File: src/rtl/uart_cmd_pkg.sv
// Shared constants for the UART command decoder: header bytes, frame size,
// timeout default and the FSM state encoding.
package uart_cmd_pkg;

    localparam logic [7:0] WR_CMD_DEF     = 8'h55;
    localparam logic [7:0] RD_CMD_DEF     = 8'hAA;
    localparam int         DATA_BYTES_DEF = 4;
    localparam int         TIMEOUT_DEF    = 50000;

    typedef logic [0:0] state_t;

    localparam state_t ST_IDLE  = 1'b0;
    localparam state_t ST_WDATA = 1'b1;

endpackage

File: src/rtl/uart_cmd_decode_if.sv
// Byte-stream in, FIFO push and SDRAM request handshakes out of the decoder.
interface uart_cmd_decode_if;

    // rx_flag qualifies rx_data for exactly one cycle and cannot be stalled.
    // wfifo_wr_en qualifies wfifo_data for one cycle; the FIFO never refuses.
    // wr_req/rd_req stay high until the matching *_ack is seen for one cycle.
    logic [7:0]  rx_data;
    logic        rx_flag;
    logic        wfifo_wr_en;
    logic [15:0] wfifo_data;
    logic        wr_req;
    logic        wr_ack;
    logic        rd_req;
    logic        rd_ack;
    logic        frame_err;

    modport master (
        output rx_data, rx_flag, wr_ack, rd_ack,
        input  wfifo_wr_en, wfifo_data, wr_req, rd_req, frame_err
    );

    modport slave (
        input  rx_data, rx_flag, wr_ack, rd_ack,
        output wfifo_wr_en, wfifo_data, wr_req, rd_req, frame_err
    );

endinterface

File: src/rtl/uart_cmd_decode_req_hold.sv
// Sticky request flag: set wins over a coincident ack, ack alone clears it.
module req_hold (
    input  logic clk,
    input  logic rst_n,
    input  logic set,
    input  logic ack,
    output logic req
);

    logic req_q;
    logic req_d;

    always_comb begin
        req_d = set | (req_q & ~ack);
    end

    always_ff @(posedge clk or negedge rst_n) begin
        if (!rst_n) req_q <= 1'b0;
        else        req_q <= req_d;
    end

    assign req = req_q;

endmodule

File: src/rtl/uart_cmd_decode.sv
// Parses write frames and read commands from the UART byte stream, packs
// payload bytes into 16-bit FIFO words and raises SDRAM requests.
module uart_cmd_decode
    import uart_cmd_pkg::*;
#(
    parameter logic [7:0] WR_CMD     = WR_CMD_DEF,
    parameter logic [7:0] RD_CMD     = RD_CMD_DEF,
    parameter int         DATA_BYTES = DATA_BYTES_DEF,
    parameter int         TIMEOUT    = TIMEOUT_DEF
) (
    input  logic         clk,
    input  logic         rst_n,
    uart_cmd_decode_if.slave bus,
    output state_t       state_o
);

    localparam int             TW        = $clog2(TIMEOUT);
    // Expiry is detected one count early so frame_err lands TIMEOUT cycles after the last byte.
    localparam logic [TW-1:0]  T_LAST    = TW'(TIMEOUT - 2);
    localparam logic [7:0]     LAST_BYTE = 8'(DATA_BYTES - 1);

    state_t         state_q, state_d;
    logic [7:0]     bcnt_q, bcnt_d;
    logic [TW-1:0]  tcnt_q, tcnt_d;
    logic [7:0]     hi_q, hi_d;
    logic           wr_en_q, wr_en_d;
    logic [15:0]    wdata_q, wdata_d;
    logic           ferr_q, ferr_d;
    logic           wr_set;
    logic           rd_set;
    logic           wr_req;
    logic           rd_req;

    always_comb begin
        state_d = state_q;
        bcnt_d  = bcnt_q;
        tcnt_d  = tcnt_q;
        hi_d    = hi_q;
        wr_en_d = 1'b0;
        wdata_d = wdata_q;
        ferr_d  = 1'b0;
        wr_set  = 1'b0;
        rd_set  = 1'b0;
        case (state_q)
            ST_IDLE: begin
                if (bus.rx_flag) begin
                    tcnt_d = '0;
                    if (bus.rx_data == WR_CMD) begin
                        state_d = ST_WDATA;
                        bcnt_d  = '0;
                    end else if (bus.rx_data == RD_CMD) begin
                        rd_set = 1'b1;
                    end
                end
            end
            ST_WDATA: begin
                if (bus.rx_flag) begin
                    tcnt_d = '0;
                    bcnt_d = bcnt_q + 8'd1;
                    // bcnt_q counts bytes already taken, so even values mean an odd position.
                    if (!bcnt_q[0]) begin
                        hi_d = bus.rx_data;
                    end else begin
                        wr_en_d = 1'b1;
                        wdata_d = {hi_q, bus.rx_data};
                    end
                    if (bcnt_q == LAST_BYTE) begin
                        wr_set  = 1'b1;
                        state_d = ST_IDLE;
                    end
                end else if (tcnt_q == T_LAST) begin
                    ferr_d  = 1'b1;
                    state_d = ST_IDLE;
                    tcnt_d  = '0;
                    hi_d    = '0;
                end else begin
                    tcnt_d = tcnt_q + TW'(1);
                end
            end
            default: state_d = ST_IDLE;
        endcase
    end

    always_ff @(posedge clk or negedge rst_n) begin
        if (!rst_n) begin
            state_q <= ST_IDLE;
            bcnt_q  <= '0;
            tcnt_q  <= '0;
            hi_q    <= '0;
            wr_en_q <= 1'b0;
            wdata_q <= '0;
            ferr_q  <= 1'b0;
        end else begin
            state_q <= state_d;
            bcnt_q  <= bcnt_d;
            tcnt_q  <= tcnt_d;
            hi_q    <= hi_d;
            wr_en_q <= wr_en_d;
            wdata_q <= wdata_d;
            ferr_q  <= ferr_d;
        end
    end

    req_hold u_wr_req (
        .clk   (clk),
        .rst_n (rst_n),
        .set   (wr_set),
        .ack   (bus.wr_ack),
        .req   (wr_req)
    );

    req_hold u_rd_req (
        .clk   (clk),
        .rst_n (rst_n),
        .set   (rd_set),
        .ack   (bus.rd_ack),
        .req   (rd_req)
    );

    assign bus.wfifo_wr_en = wr_en_q;
    assign bus.wfifo_data  = wdata_q;
    assign bus.frame_err   = ferr_q;
    assign bus.wr_req      = wr_req;
    assign bus.rd_req      = rd_req;
    assign state_o         = state_q;

endmodule

File: src/flat_wrapper.sv
// flat-port wrapper written by rule: the top's interface ports become plain ports
module uart_cmd_decode_flat import uart_cmd_pkg::*;
#(
    parameter logic [7:0] WR_CMD     = WR_CMD_DEF,
    parameter logic [7:0] RD_CMD     = RD_CMD_DEF,
    parameter int         DATA_BYTES = DATA_BYTES_DEF,
    parameter int         TIMEOUT    = TIMEOUT_DEF
)
  (clk, rst_n, state_o, bus_rx_data, bus_rx_flag, bus_wr_ack, bus_rd_ack, bus_wfifo_wr_en, bus_wfifo_data, bus_wr_req, bus_rd_req, bus_frame_err);
  uart_cmd_decode_if bus_i ();
  input  logic clk;
  input  logic rst_n;
  output state_t state_o;
  input wire logic [$bits(bus_i.rx_data)-1:0] bus_rx_data;
  input wire logic [$bits(bus_i.rx_flag)-1:0] bus_rx_flag;
  input wire logic [$bits(bus_i.wr_ack)-1:0] bus_wr_ack;
  input wire logic [$bits(bus_i.rd_ack)-1:0] bus_rd_ack;
  output wire logic [$bits(bus_i.wfifo_wr_en)-1:0] bus_wfifo_wr_en;
  output wire logic [$bits(bus_i.wfifo_data)-1:0] bus_wfifo_data;
  output wire logic [$bits(bus_i.wr_req)-1:0] bus_wr_req;
  output wire logic [$bits(bus_i.rd_req)-1:0] bus_rd_req;
  output wire logic [$bits(bus_i.frame_err)-1:0] bus_frame_err;
  assign bus_i.rx_data = bus_rx_data;
  assign bus_i.rx_flag = bus_rx_flag;
  assign bus_i.wr_ack = bus_wr_ack;
  assign bus_i.rd_ack = bus_rd_ack;
  assign bus_wfifo_wr_en = bus_i.wfifo_wr_en;
  assign bus_wfifo_data = bus_i.wfifo_data;
  assign bus_wr_req = bus_i.wr_req;
  assign bus_rd_req = bus_i.rd_req;
  assign bus_frame_err = bus_i.frame_err;
  uart_cmd_decode #(.WR_CMD(WR_CMD), .RD_CMD(RD_CMD), .DATA_BYTES(DATA_BYTES), .TIMEOUT(TIMEOUT)) u_core (.clk(clk), .rst_n(rst_n), .bus(bus_i), .state_o(state_o));
endmodule
File: config.mk
export PLATFORM = asap7
export DESIGN_NAME = uart_cmd_decode_flat
export DESIGN_NICKNAME = d
export VERILOG_FILES = /design/src/rtl/uart_cmd_pkg.sv /design/src/rtl/uart_cmd_decode_if.sv /design/src/rtl/uart_cmd_decode_req_hold.sv /design/src/rtl/uart_cmd_decode.sv /design/src/flat_wrapper.sv
export SDC_FILE = /design/constraint.sdc
export NUM_CORES = 1
export LEC_CHECK = 0
export BUFFER_PORTS_ARGS = -buffer_cell BUFx2_ASAP7_75t_R
export CAP_MARGIN = 20
export CORE_MARGIN = 1.5
export CORE_UTILIZATION = 29
export CORNER = WC
export DETAILED_ROUTE_END_ITERATION = 16
export MAX_ROUTING_LAYER = M5
export SLEW_MARGIN = 20
export SYNTH_ARGS = -nofsm -noshare
export SYNTH_HDL_FRONTEND = slang
export SYNTH_HIERARCHICAL = 1
export SYNTH_MINIMUM_KEEP_SIZE = 0
export SYNTH_SLANG_ARGS = --single-unit
export TNS_END_PERCENT = 50
File: constraint.sdc
# times in ps, capacitances in fF
create_clock -name clk -period 400 [get_ports clk]
set_clock_uncertainty 15 [all_clocks]
set_input_delay 0 -clock clk [delete_from_list [all_inputs] [get_ports clk]]
set_output_delay 0 -clock clk [all_outputs]
set_load 10 [all_outputs]
# After elaboration in Yosys (flattened, before gate mapping)
# Index checks and enable logic that the tools add are counted.
# classes
eq_ne,8
muxes,30
bitwise,7
n_reduce_logical,4
add_sub_neg,2
# ops
op,count
16-bit 2-to-1 mux,3
8-bit 2-to-1 mux,6
16-bit one-hot mux with 2 select lines,1
1-bit 2-to-1 mux,18
16-bit by 1-bit adder with 16-bit output (second input constant),1
16-bit equality test (second input constant),1
8-bit one-hot mux with 2 select lines,1
3-bit AND reduction,3
8-bit by 1-bit adder with 8-bit output (second input constant),1
8-bit by 2-bit equality test with 1-bit output (second input constant),1
8-bit by 7-bit equality test with 1-bit output (second input constant),1
8-bit equality test (second input constant),1
2-bit != test (second input constant),3
1-bit inverter,3
1-bit AND,2
2-bit by 1-bit != test with 1-bit output (second input constant),1
1-bit OR,2
1-bit one-hot mux with 2 select lines,1
2-bit nonzero test,1
# totals
in_bits,13
regBits,53
word_cells,60
output_inout_bits,21

# Longest topological paths before layout
# Gate-level depths: netlist of run 1.
# logic_depth
word_depth,6
mapped_depth,7

# By module
# Netlist of run 1, hierarchy kept.
# modules_own_cells
module,seq_area_each_um2,instances,cells_each,area_per_inst_um2
uart_cmd_decode,19.333,1,297,40.620
req_hold,0.379,2,5,0.642

# Least setup slack after synthesis of run 1
# OpenSTA, ideal clock, no wires.
# synth_timing
kind,register -> register
startpoint,"register u_core.state_q, in the netlist u_core/state_o"
endpoint,register u_core.hi_q[0]
required_time_ps,373.8
setup_ps,11.2
arrival_time_ps,435.5
path_slack_ps,-61.7
stages_incl_launch_ff,8
synth_period_minus_slack_ps,461.7
cell_sequence,DFFASRHQNx1 BUFx2 INVx1 OA21x2 BUFx2 NAND2x1 AO32x1 BUFx2
# synth_via
elab_chain_cells,1
# synth_lines
element,line,source
"start, declared",uart_cmd_decode.sv:22,"state_t state_q, state_d;"
"start signal, assigned",uart_cmd_decode.sv:94,state_q <= state_d;
3-bit AND reduction (no source line),--,
"end signal, assigned",uart_cmd_decode.sv:97,hi_q <= hi_d;
"end, declared",uart_cmd_decode.sv:25,"logic [7:0] hi_q, hi_d;"
# Every way passes these cells.
# A chain may end at the register's enable or synchronous reset.

# Final worst setup path of run 1
# layout_timing
startpoint,register u_core.tcnt_q[3]
endpoint,register u_core.tcnt_q[10]
# layout_via
elab_chain_cells,4
# layout_lines
element,line,source
"start, declared",uart_cmd_decode.sv:24,"logic [TW-1:0] tcnt_q, tcnt_d;"
"start signal, assigned",uart_cmd_decode.sv:96,tcnt_q <= tcnt_d;
16-bit by 1-bit adder with 16-bit output or 16-bit equality test (tied branches),"uart_cmd_decode.sv:77, uart_cmd_decode.sv:71",
16-bit 2-to-1 mux *,uart_cmd_decode.sv:71,end else if (tcnt_q == T_LAST) begin
16-bit 2-to-1 mux *,uart_cmd_decode.sv:57,if (bus.rx_flag) begin
16-bit one-hot mux with 2 select lines *,uart_cmd_decode.sv:44,case (state_q)
# Mark *: on every way between the ends. The rest lies on a longest branch, timed or not.

==> PnR_summary.wiki, run 1 <==
{| class="wikitable"
! Metric !! Value
|-
| Average wire length per cell after detail routing || 1.68 um
|-
| Top FF cell, synth || DFFASRHQNx1_ASAP7_75t_R
|-
| DRC violations left || 0
|-
| Total of flip-flops plus latches after synthesis || 53
|-
| Clock root buffer || BUFx4_ASAP7_75t_R
|-
| Average footprint of a synthesized cell || 0.136 um2
|-
| Share of final-layout standard cells stronger than drive strength 1 || 38.9%
|-
| Std-Cell Core Area || 142 um2
|-
| Critical-path maximum fanout || 5
|-
| Total via count in the routed design || 3366
|-
| Crit path required time || 469 ps
|-
| Max VDD drop || 0.00217 V
|-
| Dominant cells by area after synthesis || DFFASRHQNx1_ASAP7_75t_R (48%), INVx1_ASAP7_75t_R (6.2%), AO21x1_ASAP7_75t_R (4.8%)
|-
| Status || finished, violations left
|-
| Max cap viols || 0
|-
| Startpoint kind of the worst setup timing path || flop
|-
| Sequential element share of the synthesized area || 47.9%
|-
| Final worst-path cycle share || 107%
|-
| Critical path data arrival time || 497 ps
|-
| Time the worst path needs with I/O delays and setup || 428 ps
|-
| Fraction of synthesized cell area taken by the top area cell type || 47.9%
|-
| Post-CTS clock slew at the launch and capture registers of the worst setup and hold paths || 49 ps
|-
| Vias in the first global route || 3100
|-
| Violated checks || setup timing
|-
| Worst skew pair latency || 88 ps
|-
| Post-Synthesis Cells || 307
|-
| Setup-violating endpoint count in the final report || 12
|-
| Detailed Routing Iterations Pass 1 || 3
|-
| Library cell occupying the most area in the post-synthesis netlist || DFFASRHQNx1_ASAP7_75t_R
|-
| Fin worst setup slack || -27.8 ps
|-
| Endpoints failing hold || 0
|-
| Top Family by Delay on Critical Path || simple AND/OR/NAND/NOR gates
|-
| Number of max-slew violations in the final report || 0
|-
| Die Footprint || 226 um2
|-
| Ordered cell list for the critical path || OR4x1 > OR5x1 > BUFx3 > OA211x2 > OR2x2
|-
| Worst setup EP type || flop
|-
| Critical setup path kind || flop to flop
|-
| Die height || 15.0 um
|-
| Area grow syn2layout || 32.2%
|-
| Starting density of the core || 29.4%
|-
| Endpoint of the worst register-to-register path || u_core/tcnt_q[10]$_DFFE_PN0P_
|-
| Pin count of the biggest net entering global routing || 28
|-
| TritonCTS Sinks || 53
|-
| Final non-filler cell total || 551
|-
| Number of DRC markers after the initial detailed-route iteration || 86
|-
| Cell with the largest stage delay on the worst path || DFFASRHQNx1_ASAP7_75t_R
|-
| Number of placed instances with taps included || 501
|-
| Setup repair after global routing missed its margin || true
|-
| Worst relative slew slack || 44.1%
|-
| Critical path buffer and inverter count || 1
|-
| Post-layout net count || 475
|-
| Worst-margin pin slew || 179 ps
|-
| Global-route wire length before repair || 1.51 mm
|-
| Register-to-register setup slack || -28 ps
|-
| End-of-flow core utilization || 38.9%
|-
| Area of placed instances || 51.2 um2
|-
| Via/cell ratio || 6.11
|-
| Post-layout instance area || 55.4 um2
|-
| CTS max path bufs || 2
|-
| Cell Area, Synth || 41.9 um2
|-
| Pre-CTS setup slack || -30.4 ps
|-
| Achievable Freq || 2.34 GHz
|-
| Cell row count || 44
|-
| Number of unique standard cell types used by synthesis || 33
|-
| X dimension of the die || 15.0 um
|-
| Crit Reg-Reg Startpoint || u_core/tcnt_q[3]$_DFFE_PN0P_
|-
| CP max stage delay || 113 ps
|-
| Number of warnings issued by yosys || 35
|-
| Maximum level of the CTS H-tree || 2
|-
| Worst hold-check path type || input pin to asynchronous set/reset pin
|-
| Number of diodes || 0
|-
| Number of CTS-inserted buffers || 5
|-
| Global placer's final weighted congestion || 0.588
|-
| Port-buffer cells || 33
|-
| PD cells || 9630 nW/um2
|-
| Detailed placer's ending HPWL || 668 um
|-
| Remaining antenna violation count || 0
|-
| CTS tree || built
|-
| Total overflow reported by the global router || 0
|-
| Global routing usage summed across all routing layers || 6.60%
|-
| Leakage Power || 0.540 uW
|-
| Share of flip-flops with an asynchronous set or reset after synthesis || 100%
|-
| # IOs || 34
|-
| R2R depth || 5
|-
| Crit. Startpoint || u_core/tcnt_q[3]$_DFFE_PN0P_
|-
| Total routed wirelength || 928 um
|}
==> final cells by class <==
class | instances | area [um2]
Inverter | 61 | 2.77
Sequential cell | 53 | 20.1
Timing Repair Buffer | 119 | 9.08
Multi-Input combinational cell | 169 | 17.5
Fill cell | 683 | 87.0
Tap cell | 88 | 2.57
Clock buffer | 5 | 0.510
Tie cell | 53 | 2.32
Clock inverter | 3 | 0.525
==> per-layer routing <==
layer  vias to the layer above  GRT usage, %  wire length [um]
M1                        1296             -                 -
M2                        1892          11.7               385
M7                           -             -                 0
M5                           0         0.970                15
M4                          19          1.25                58
M6                           0             -                 0
M3                         159          10.6               468
==> metrics by stage <==
stage / TNS [ps] / hold slack (ps) / total power [uW]
finish: -170 / 4.98 / 533
global placement: -105 / 29.1 / 463
CTS: -166 / 6.61 / 537
floorplan: -464 / -43.2 / 416
global route: -270 / 7.77 / 555
detailed placement: -167 / 30.0 / 466
==> synth_stat cells, types with 7 or more instances <==
library cell             instances
AND5x1_ASAP7_75t_R               7
AND3x1_ASAP7_75t_R              10
DFFASRHQNx1_ASAP7_75t_R         53
NOR2x1_ASAP7_75t_R              11
AO21x1_ASAP7_75t_R              23
OR3x1_ASAP7_75t_R               14
NAND2x1_ASAP7_75t_R             14
BUFx2_ASAP7_75t_R               18
AO32x1_ASAP7_75t_R               9
AND2x2_ASAP7_75t_R              11
AND4x1_ASAP7_75t_R              13
INVx1_ASAP7_75t_R               59
OA21x2_ASAP7_75t_R              15
==> cell families after synthesis <==
kind of cell	synth area share, %
AND/OR/NAND/NOR	22.8
buffers and inverters	10.5
AO/OA/AOI/OAI	18.5
flip-flops	47.9
other	0.313
==> worst max path at each step <==
stage	slack (ps)	cells past startpoint	endpoint
after floorplan	-54	6	u_core/tcnt_q[13]$_DFFE_PN0P_
after global placement	-24	5	u_core/tcnt_q[9]$_DFFE_PN0P_
after detailed placement	-30	5	u_core/tcnt_q[9]$_DFFE_PN0P_
after CTS	-27	5	u_core/tcnt_q[10]$_DFFE_PN0P_
after global routing	-33	5	u_core/tcnt_q[10]$_DFFE_PN0P_
final	-28	5	u_core/tcnt_q[10]$_DFFE_PN0P_
==> power breakdown <==
part           switching (uW)  total [uW]  internal (uW)  leakage [uW]
Clock                    44.1        66.1           22.0        0.0134
Combinational             179         286            106         0.411
Sequential               20.5         181            161         0.116
Total                     244         533            289         0.540
==> registers in the layout (all words and copies together), names as in the netlist <==
signal and cells:
u_core/bus.wfifo_data 16, u_core/hi_q 8, u_core/bcnt_q 8, u_core/bus.wfifo_wr_en 1
u_core/state_o 1, u_core/bus.frame_err 1, u_core/u_rd_req/req 1, u_core/u_wr_req/req 1
u_core/tcnt_q 16
==> cells in the final DEF, fill, tap and decap left out <==
cell / instances
AND2x2_ASAP7_75t_R: 11
AND3x1_ASAP7_75t_R: 10
AND4x1_ASAP7_75t_R: 13
AND5x1_ASAP7_75t_R: 6
AND5x2_ASAP7_75t_R: 1
AO21x1_ASAP7_75t_R: 23
AO21x2_ASAP7_75t_R: 3
AO221x1_ASAP7_75t_R: 2
AO22x1_ASAP7_75t_R: 1
AO31x2_ASAP7_75t_R: 3
AO32x1_ASAP7_75t_R: 9
AOI21x1_ASAP7_75t_R: 1
BUFx2_ASAP7_75t_R: 109
BUFx3_ASAP7_75t_R: 5
BUFx4_ASAP7_75t_R: 5
BUFx5_ASAP7_75t_R: 1
BUFx6f_ASAP7_75t_R: 4
CKINVDCx6p67_ASAP7_75t_R: 1
DFFASRHQNx1_ASAP7_75t_R: 53
INVx1_ASAP7_75t_R: 57
INVx2_ASAP7_75t_R: 1
INVx3_ASAP7_75t_R: 3
INVx4_ASAP7_75t_R: 2
NAND2x1_ASAP7_75t_R: 13
NAND2x2_ASAP7_75t_R: 1
NOR2x1_ASAP7_75t_R: 11
NOR3x1_ASAP7_75t_R: 1
OA211x2_ASAP7_75t_R: 4
OA21x2_ASAP7_75t_R: 15
OA31x2_ASAP7_75t_R: 2
OAI21x1_ASAP7_75t_R: 6
OR2x2_ASAP7_75t_R: 5
OR2x4_ASAP7_75t_R: 1
OR3x1_ASAP7_75t_R: 14
OR4x1_ASAP7_75t_R: 6
OR4x2_ASAP7_75t_R: 2
OR5x1_ASAP7_75t_R: 4
OR5x2_ASAP7_75t_R: 1
TIEHIx1_ASAP7_75t_R: 53
==> what timing repair did <==
item / in CTS / in global routing
pin swaps: 6 / 7
gates cloned: 0 / 0
hold buffers: 39 / 0
hold endpoints to repair: 47 / 0
setup endpoints to repair: 13 / 24
resized for setup: 2 / 1
setup buffers: 3 / 0
==> tightest hold or removal path: stages <==
cell                delay (ps)
BUFx2_ASAP7_75t_R           19
BUFx2_ASAP7_75t_R           23
BUFx2_ASAP7_75t_R           23
BUFx2_ASAP7_75t_R           25
BUFx2_ASAP7_75t_R           27
BUFx6f_ASAP7_75t_R          41
Note: power is estimated with default switching activity, not from simulation.
==> inputs of run 2 (changes only) <==
==> constraint.sdc (replaced) <==
# times in ps, capacitances in fF
create_clock -name clk -period 420 [get_ports clk]
set_clock_uncertainty 15 [all_clocks]
set_input_delay 0 -clock clk [delete_from_list [all_inputs] [get_ports clk]]
set_output_delay 0 -clock clk [all_outputs]
set_load 10 [all_outputs]
==> run 2 against run 1 <==
The run still ends with setup timing unresolved. Combinational power shrank 5%. Fmax shrank 2.3%. Sequential share of layout area grew 0.35 points.
==> PnR_summary.wiki, run 2 (synthesis gave the netlist of run 1 again) <==
{| class="wikitable"
! Metric !! Value
|-
| Final worst-path cycle share || 104% (-2.7 points)
|-
| Number of diodes || 0 (unchanged)
|-
| Crit Reg-Reg Startpoint || u_core/tcnt_q[2]$_DFFE_PN0P_
|-
| Post-CTS clock slew at the launch and capture registers of the worst setup and hold paths || 48 ps (about the same)
|-
| Critical setup path kind || flop to flop
|-
| Worst-margin pin slew || 182 ps (+3.04 ps)
|-
| Pre-CTS setup slack || -10.1 ps (+20.3 ps)
|-
| Global placer's final weighted congestion || 0.621 (+5.5%)
|-
| Setup-violating endpoint count in the final report || 15 (+3)
|-
| Startpoint kind of the worst setup timing path || flop
|-
| Number of CTS-inserted buffers || 5 (unchanged)
|-
| Setup repair after global routing missed its margin || true
|-
| Number of DRC markers after the initial detailed-route iteration || 45 (-48%)
|-
| Critical-path maximum fanout || 6 (+1)
|-
| Total overflow reported by the global router || 0 (unchanged)
|-
| Port-buffer cells || 33 (unchanged)
|-
| Switching share of power || 45.8% (+0.10 points)
|-
| Remaining antenna violation count || 0 (unchanged)
|-
| NetSw || 232 uW (-4.7%)
|-
| Area of placed instances || 50.3 um2 (-1.8%)
|-
| Status || finished, violations left
|-
| Hold EP || u_core/bcnt_q[3]$_DFFE_PN0P_
|-
| Crit path required time || 465 ps (-5 ps)
|-
| Hold-critical path depth || 4
|-
| Worst relative slew slack || 43.1% (-0.95 points)
|-
| Max cap viols || 0 (unchanged)
|-
| Vias in the first global route || 3030 (-2.3%)
|-
| Sequential Power Share || 34.4% (+0.4 points)
|-
| Detailed placer's ending HPWL || 638 um (-4.5%)
|-
| X dimension of the die || 15.0 um (unchanged)
|-
| Violated checks || setup timing
|-
| Via/cell ratio || 6.05 (-0.97%)
|-
| Share of final-layout standard cells stronger than drive strength 1 || 38.0% (-0.89 points)
|-
| Post-layout instance area || 54.9 um2 (-0.95%)
|-
| Area grow syn2layout || 30.9%
|-
| TritonCTS Sinks || 53 (unchanged)
|-
| End-of-flow core utilization || 38.5% (-0.37 points)
|-
| Clock root buffer || BUFx4_ASAP7_75t_R
|-
| Clock power frac || 12.3% (about the same)
|-
| Worst hold-check path type || input pin to flop
|-
| Std-Cell Core Area || 142 um2 (unchanged)
|-
| CTS max path bufs || 2 (unchanged)
|-
| CTS tree || built
|-
| R2R depth || 5 (unchanged)
|-
| DRC violations left || 0 (unchanged)
|-
| Endpoints failing hold || 0 (unchanged)
|-
| # IOs || 34 (unchanged)
|-
| Starting density of the core || 29.4% (unchanged)
|-
| PD cells || 9250 nW/um2 (-4.0%)
|-
| Total via count in the routed design || 3303 (-1.9%)
|-
| Maximum level of the CTS H-tree || 2 (unchanged)
|-
| Max VDD drop || 0.00266 V (+22%)
|-
| Fin worst setup slack || -17.6 ps (+10.1 ps)
|-
| Leakage Power || 0.524 uW (-3.1%)
|-
| Hold Startpoint || bus_rx_flag
|-
| Number of max-slew violations in the final report || 0 (unchanged)
|-
| Comb pwr share || 53.3% (-0.3 points)
|-
| Highest-count cells in the layout ignoring fill and taps || BUFx2_ASAP7_75t_R (107), INVx1_ASAP7_75t_R (58), DFFASRHQNx1_ASAP7_75t_R (53), TIEHIx1_ASAP7_75t_R (53), AO21x1_ASAP7_75t_R (23)
|-
| Cell row count || 44 (unchanged)
|-
| Detailed Routing Iterations Pass 1 || 4 (+1)
|-
| Total routed wirelength || 901 um (-2.9%)
|-
| Average wire length per cell after detail routing || 1.65 um (-2.0%)
|-
| Time the worst path needs with I/O delays and setup || 438 ps (+9.86 ps)
|-
| Int Pwr || 275 uW (-5.0%)
|-
| Die height || 15.0 um (unchanged)
|-
| Final total power || 507 uW (-4.9%)
|-
| Endpoint of the worst register-to-register path || u_core/tcnt_q[13]$_DFFE_PN0P_
|-
| Register-to-register setup slack || -18 ps (+10 ps)
|-
| Final Hold Slack || 4.50 ps (-0.480 ps)
|-
| Global routing usage summed across all routing layers || 6.27% (-0.32 points)
|-
| Pin count of the biggest net entering global routing || 28 (unchanged)
|-
| Worst setup EP type || flop
|-
| Post-layout net count || 470 (-1.1%)
|-
| Most common cell after layout, fill and taps aside || BUFx2_ASAP7_75t_R
|-
| Worst skew pair latency || 87 ps (about the same)
|-
| Die Footprint || 226 um2 (unchanged)
|-
| Critical path data arrival time || 483 ps (-15 ps)
|-
| Achievable Freq || 2.29 GHz (-2.3%)
|-
| Global-route wire length before repair || 1.43 mm (-4.8%)
|}
==> run 2: how the worst max path moves through the flow <==
stage,startpoint,to,slack [ps],depth (start not counted)
floorplan,u_core/tcnt_q[3]$_DFFE_PN0P_,u_core/tcnt_q[13]$_DFFE_PN0P_,-34,6
global placement,u_core/tcnt_q[2]$_DFFE_PN0P_,u_core/tcnt_q[9]$_DFFE_PN0P_,-5,5
detailed placement,u_core/tcnt_q[2]$_DFFE_PN0P_,u_core/tcnt_q[9]$_DFFE_PN0P_,-10,5
CTS,u_core/tcnt_q[3]$_DFFE_PN0P_,u_core/tcnt_q[13]$_DFFE_PN0P_,-16,5
global route,u_core/tcnt_q[2]$_DFFE_PN0P_,u_core/tcnt_q[13]$_DFFE_PN0P_,-26,5
finish,u_core/tcnt_q[2]$_DFFE_PN0P_,u_core/tcnt_q[13]$_DFFE_PN0P_,-18,5
==> run 2: routing by layer <==
layer	wire, um	vias to the layer above	part of all wire (%)	GRT usage, %
M1	-	1286	-	-
M2	363	1841	40	10.6
M3	460	160	51	10.3
M4	58	16	6.4	1.21
M5	18	0	2.0	1.20
M6	0	0	0	-
M7	0	-	0	-
==> run 2: area by class of cell <==
cell class	count	area, um2
inverters	61	2.74
tie cells	53	2.32
clock inverters	3	0.525
multi-input cells	169	17.5
flip-flops and latches	53	20.1
well taps	88	2.57
fillers	687	87.6
clock buffers	5	0.510
repair buffers	114	8.59
==> run 2: through the flow <==
step | cells | setup TNS [ps]
5_1_grt | 546 | -264
4_1_cts | 542 | -48.2
2_1_floorplan | 357 | -153
3_5_place_dp | 493 | -21.3
6_report | 546 | -57.3
3_3_place_gp | 493 | -5.91
==> run 2: repair_timing <==
action | CTS | global route
setup endpoints to repair | 11 | 21
hold buffers | 39 | 0
resized for setup | 1 | 2
setup buffers | 2 | 4
pin swaps | 3 | 7
hold endpoints to repair | 54 | 0
==> run 2: worst max-delay path: stages (launching register included) <==
cell and delay (ps):
DFFASRHQNx1_ASAP7_75t_R 111, OR4x1_ASAP7_75t_R 78, OR5x1_ASAP7_75t_R 104, NOR2x1_ASAP7_75t_R 30, AND4x1_ASAP7_75t_R 45, AO21x2_ASAP7_75t_R 25
==> run 2: power groups by stage <==
stage / Clock, uW / Sequential [uW] / Combinational, uW
global route: 67.8 / 178 / 282
global placement: 0 / 178 / 261
detailed placement: 0 / 178 / 262
CTS: 64.2 / 175 / 269
finish: 62.3 / 175 / 271
floorplan: 0 / 178 / 218
==> inputs of run 3 (changes only) <==
--- a/config.mk
+++ b/config.mk
@@ -12,6 +12,7 @@
 export CORNER = WC
 export DETAILED_ROUTE_END_ITERATION = 16
 export MAX_ROUTING_LAYER = M5
+export PLACE_DENSITY = 0.43
 export SLEW_MARGIN = 20
 export SYNTH_ARGS = -nofsm -noshare
 export SYNTH_HDL_FRONTEND = slang
==> run 3 against run 2 <==
The flow still finishes with violations (setup timing). Global-route usage rose by 0.59 points. Fmax rose by 2.2%. Utilization shrank 0.092 points. Cell area is 0.24% lower. Register-to-register slack better by 9 ps. Die area did not move. Flip-flop and latch count unchanged. Largest power group unchanged.
==> PnR_summary.wiki, run 3 (synthesis gave the netlist of run 1 again) <==
{| class="wikitable"
! Metric !! Value
|-
| Register-to-register setup slack || -8 ps (+9 ps)
|-
| Time the worst path needs with I/O delays and setup || 428 ps (-9.21 ps)
|-
| Detailed placer's ending HPWL || 673 um (+5.6%)
|-
| Endpoints failing hold || 0 (unchanged)
|-
| PD cells || 9220 nW/um2 (-0.27%)
|-
| Post-layout instance area || 54.7 um2 (-0.24%)
|-
| Share of final-layout standard cells stronger than drive strength 1 || 38.2% (+0.19 points)
|-
| DRC violations left || 0 (unchanged)
|-
| Total via count in the routed design || 3324 (+0.64%)
|-
| Number of DRC markers after the initial detailed-route iteration || 60 (+33%)
|-
| Starting density of the core || 29.4% (unchanged)
|-
| Die Footprint || 226 um2 (unchanged)
|-
| End-of-flow core utilization || 38.4% (-0.092 points)
|-
| Number of fill cells || 740 (+7.7%)
|-
| Std-Cell Core Area || 142 um2 (unchanged)
|-
| Endpoint of the most critical setup path || u_core/tcnt_q[13]$_DFFE_PN0P_
|-
| Violated checks || setup timing
|-
| Worst hold-check path type || input pin to flop
|-
| Status || finished, violations left
|-
| Ordered cell list for the critical path || OR4x1 > OR5x1 > NOR2x1 > AND4x1 > AO21x2
|-
| Clock root buffer || BUFx4_ASAP7_75t_R
|-
| Pre-CTS setup slack || -14.0 ps (-3.86 ps)
|-
| Total routed wirelength || 966 um (+7.2%)
|-
| Number of CTS-inserted buffers || 5 (unchanged)
|-
| Vias in the first global route || 3020 (-0.33%)
|-
| Highest-count cells in the layout ignoring fill and taps || BUFx2_ASAP7_75t_R (106), INVx1_ASAP7_75t_R (58), DFFASRHQNx1_ASAP7_75t_R (53), TIEHIx1_ASAP7_75t_R (53), AO21x1_ASAP7_75t_R (23)
|-
| Post-CTS clock slew at the launch and capture registers of the worst setup and hold paths || 47 ps (about the same)
|-
| Number of max-slew violations in the final report || 0 (unchanged)
|-
| Area of placed instances || 50.5 um2 (+0.55%)
|-
| Total overflow reported by the global router || 0 (unchanged)
|-
| Area grow syn2layout || 30.6%
|-
| Maximum level of the CTS H-tree || 2 (unchanged)
|-
| Global placer's final weighted congestion || 0.593 (-4.4%)
|-
| Achievable Freq || 2.33 GHz (+2.2%)
|-
| Worst relative slew slack || 63.7% (+21 points)
|-
| Detailed Routing Iterations Pass 1 || 2 (-2)
|-
| Cell row count || 44 (unchanged)
|-
| Global-route wire length before repair || 1.53 mm (+6.5%)
|-
| R2R depth || 5 (unchanged)
|-
| Endpoint of the worst register-to-register path || u_core/tcnt_q[13]$_DFFE_PN0P_
|-
| Worst-margin pin slew || 116 ps (-65.6 ps)
|-
| Cell depth of the worst setup path || 5 (unchanged)
|-
| # IOs || 34 (unchanged)
|-
| Max VDD drop || 0.00180 V (-32%)
|-
| Post-layout net count || 473 (+0.64%)
|-
| Critical path data arrival time || 476 ps (-6 ps)
|-
| Average wire length per cell after detail routing || 1.76 um (+6.6%)
|-
| TritonCTS Sinks || 53 (unchanged)
|-
| Leakage Power || 0.533 uW (+1.7%)
|-
| Critical path buffer and inverter count || 0 (unchanged)
|-
| Top Family by Delay on Critical Path || simple AND/OR/NAND/NOR gates
|-
| Number of diodes || 0 (unchanged)
|-
| Setup repair after global routing missed its margin || true
|-
| Most common cell after layout, fill and taps aside || BUFx2_ASAP7_75t_R
|-
| Worst skew pair latency || 90 ps (+2 ps)
|-
| Global routing usage summed across all routing layers || 6.87% (+0.59 points)
|-
| Crit. Startpoint || u_core/tcnt_q[3]$_DFFE_PN0P_
|-
| Port-buffer cells || 33 (unchanged)
|-
| CP max stage delay || 113 ps (about the same)
|-
| X dimension of the die || 15.0 um (unchanged)
|-
| Die height || 15.0 um (unchanged)
|-
| Setup-violating endpoint count in the final report || 4 (-11)
|-
| Startpoint kind of the worst setup timing path || flop
|-
| Crit path required time || 468 ps (+3 ps)
|-
| CTS tree || built
|-
| Final worst-path cycle share || 102% (-2.2 points)
|-
| Worst setup EP type || flop
|-
| Cell with the largest stage delay on the worst path || DFFASRHQNx1_ASAP7_75t_R
|-
| Crit Reg-Reg Startpoint || u_core/tcnt_q[3]$_DFFE_PN0P_
|-
| Critical-path maximum fanout || 5 (-1)
|-
| Via/cell ratio || 6.05 (about the same)
|-
| Pin count of the biggest net entering global routing || 39 (+39%)
|-
| Max cap viols || 0 (unchanged)
|-
| Remaining antenna violation count || 0 (unchanged)
|-
| Critical setup path kind || flop to flop
|-
| Fin worst setup slack || -8.40 ps (+9.21 ps)
|-
| CTS max path bufs || 2 (unchanged)
|}
## run 3: changes by cell type in the layout (fill, tap and decap cells not counted), sizes merged
cell	change
BUF	+3
CKINVDC	-1
INV	+1
## run 3: where the power goes
group | switching (uW) | leakage [uW] | internal, uW
clock network | 41.5 | 0.0125 | 20.2
logic | 170 | 0.404 | 100
registers | 18.8 | 0.116 | 153
total | 231 | 0.533 | 274
## run 3: worst min-delay path by stage
stage	end	startpoint	cells past startpoint
floorplan	u_core/bcnt_q[0]$_DFFE_PN0P_	rst_n	0
global placement	u_core/bus.wfifo_wr_en$_DFF_PN0_	rst_n	1
detailed placement	u_core/bus.wfifo_wr_en$_DFF_PN0_	rst_n	1
CTS	u_core/tcnt_q[12]$_DFFE_PN0P_	bus_rx_flag	5
global route	u_core/hi_q[2]$_DFFE_PN0P_	bus_rx_data[2]	5
finish	u_core/tcnt_q[12]$_DFFE_PN0P_	bus_rx_flag	5
## run 3: area by class of cell
cell class | instances | area [um2] | area share (%)
flip-flops and latches | 53 | 20.1 | 36.7
multi-input cells | 169 | 17.4 | 31.7
repair buffers | 117 | 8.89 | 16.2
inverters | 61 | 2.74 | 5.01
well taps | 88 | 2.57 | 4.69
tie cells | 53 | 2.32 | 4.24
clock buffers | 5 | 0.510 | 0.932
clock inverters | 3 | 0.262 | 0.479
## run 3: metal layers
layer | global-route usage [%] | up-vias | share of wire (%) | wire length [um]
M1 | - | 1292 | - | -
M2 | 12.0 | 1888 | 43 | 415
M3 | 10.5 | 120 | 49 | 475
M4 | 1.75 | 24 | 5.3 | 51
M5 | 1.38 | 0 | 2.5 | 24
M6 | - | 0 | 0 | 0
M7 | - | - | 0 | 0
## run 3: through the flow
step	hold slack, ps	power, uW	setup TNS (ps)	instances
final	3.39	505	-14.4	549
after global routing	3.31	527	-112	549
after detailed placement	6.74	441	-34.1	496
after CTS	2.69	508	-14.2	546
after floorplan	-43.2	395	-153	357
after global placement	6.63	441	-10.3	496
## run 3: worst register-to-register path, stage by stage (launching register included)
cell and delay, ps:
DFFASRHQNx1_ASAP7_75t_R 113, OR4x1_ASAP7_75t_R 77, OR5x1_ASAP7_75t_R 98, NOR2x1_ASAP7_75t_R 30, AND4x1_ASAP7_75t_R 45, AO21x2_ASAP7_75t_R 25
## run 3: what timing repair did
action,in CTS,in global routing
pin swaps,8,3
gates cloned,0,1
gates resized for setup,2,2
hold buffers,39,0
endpoints found under the hold margin,80,0
endpoints found under the setup margin,7,20
setup buffers,3,2
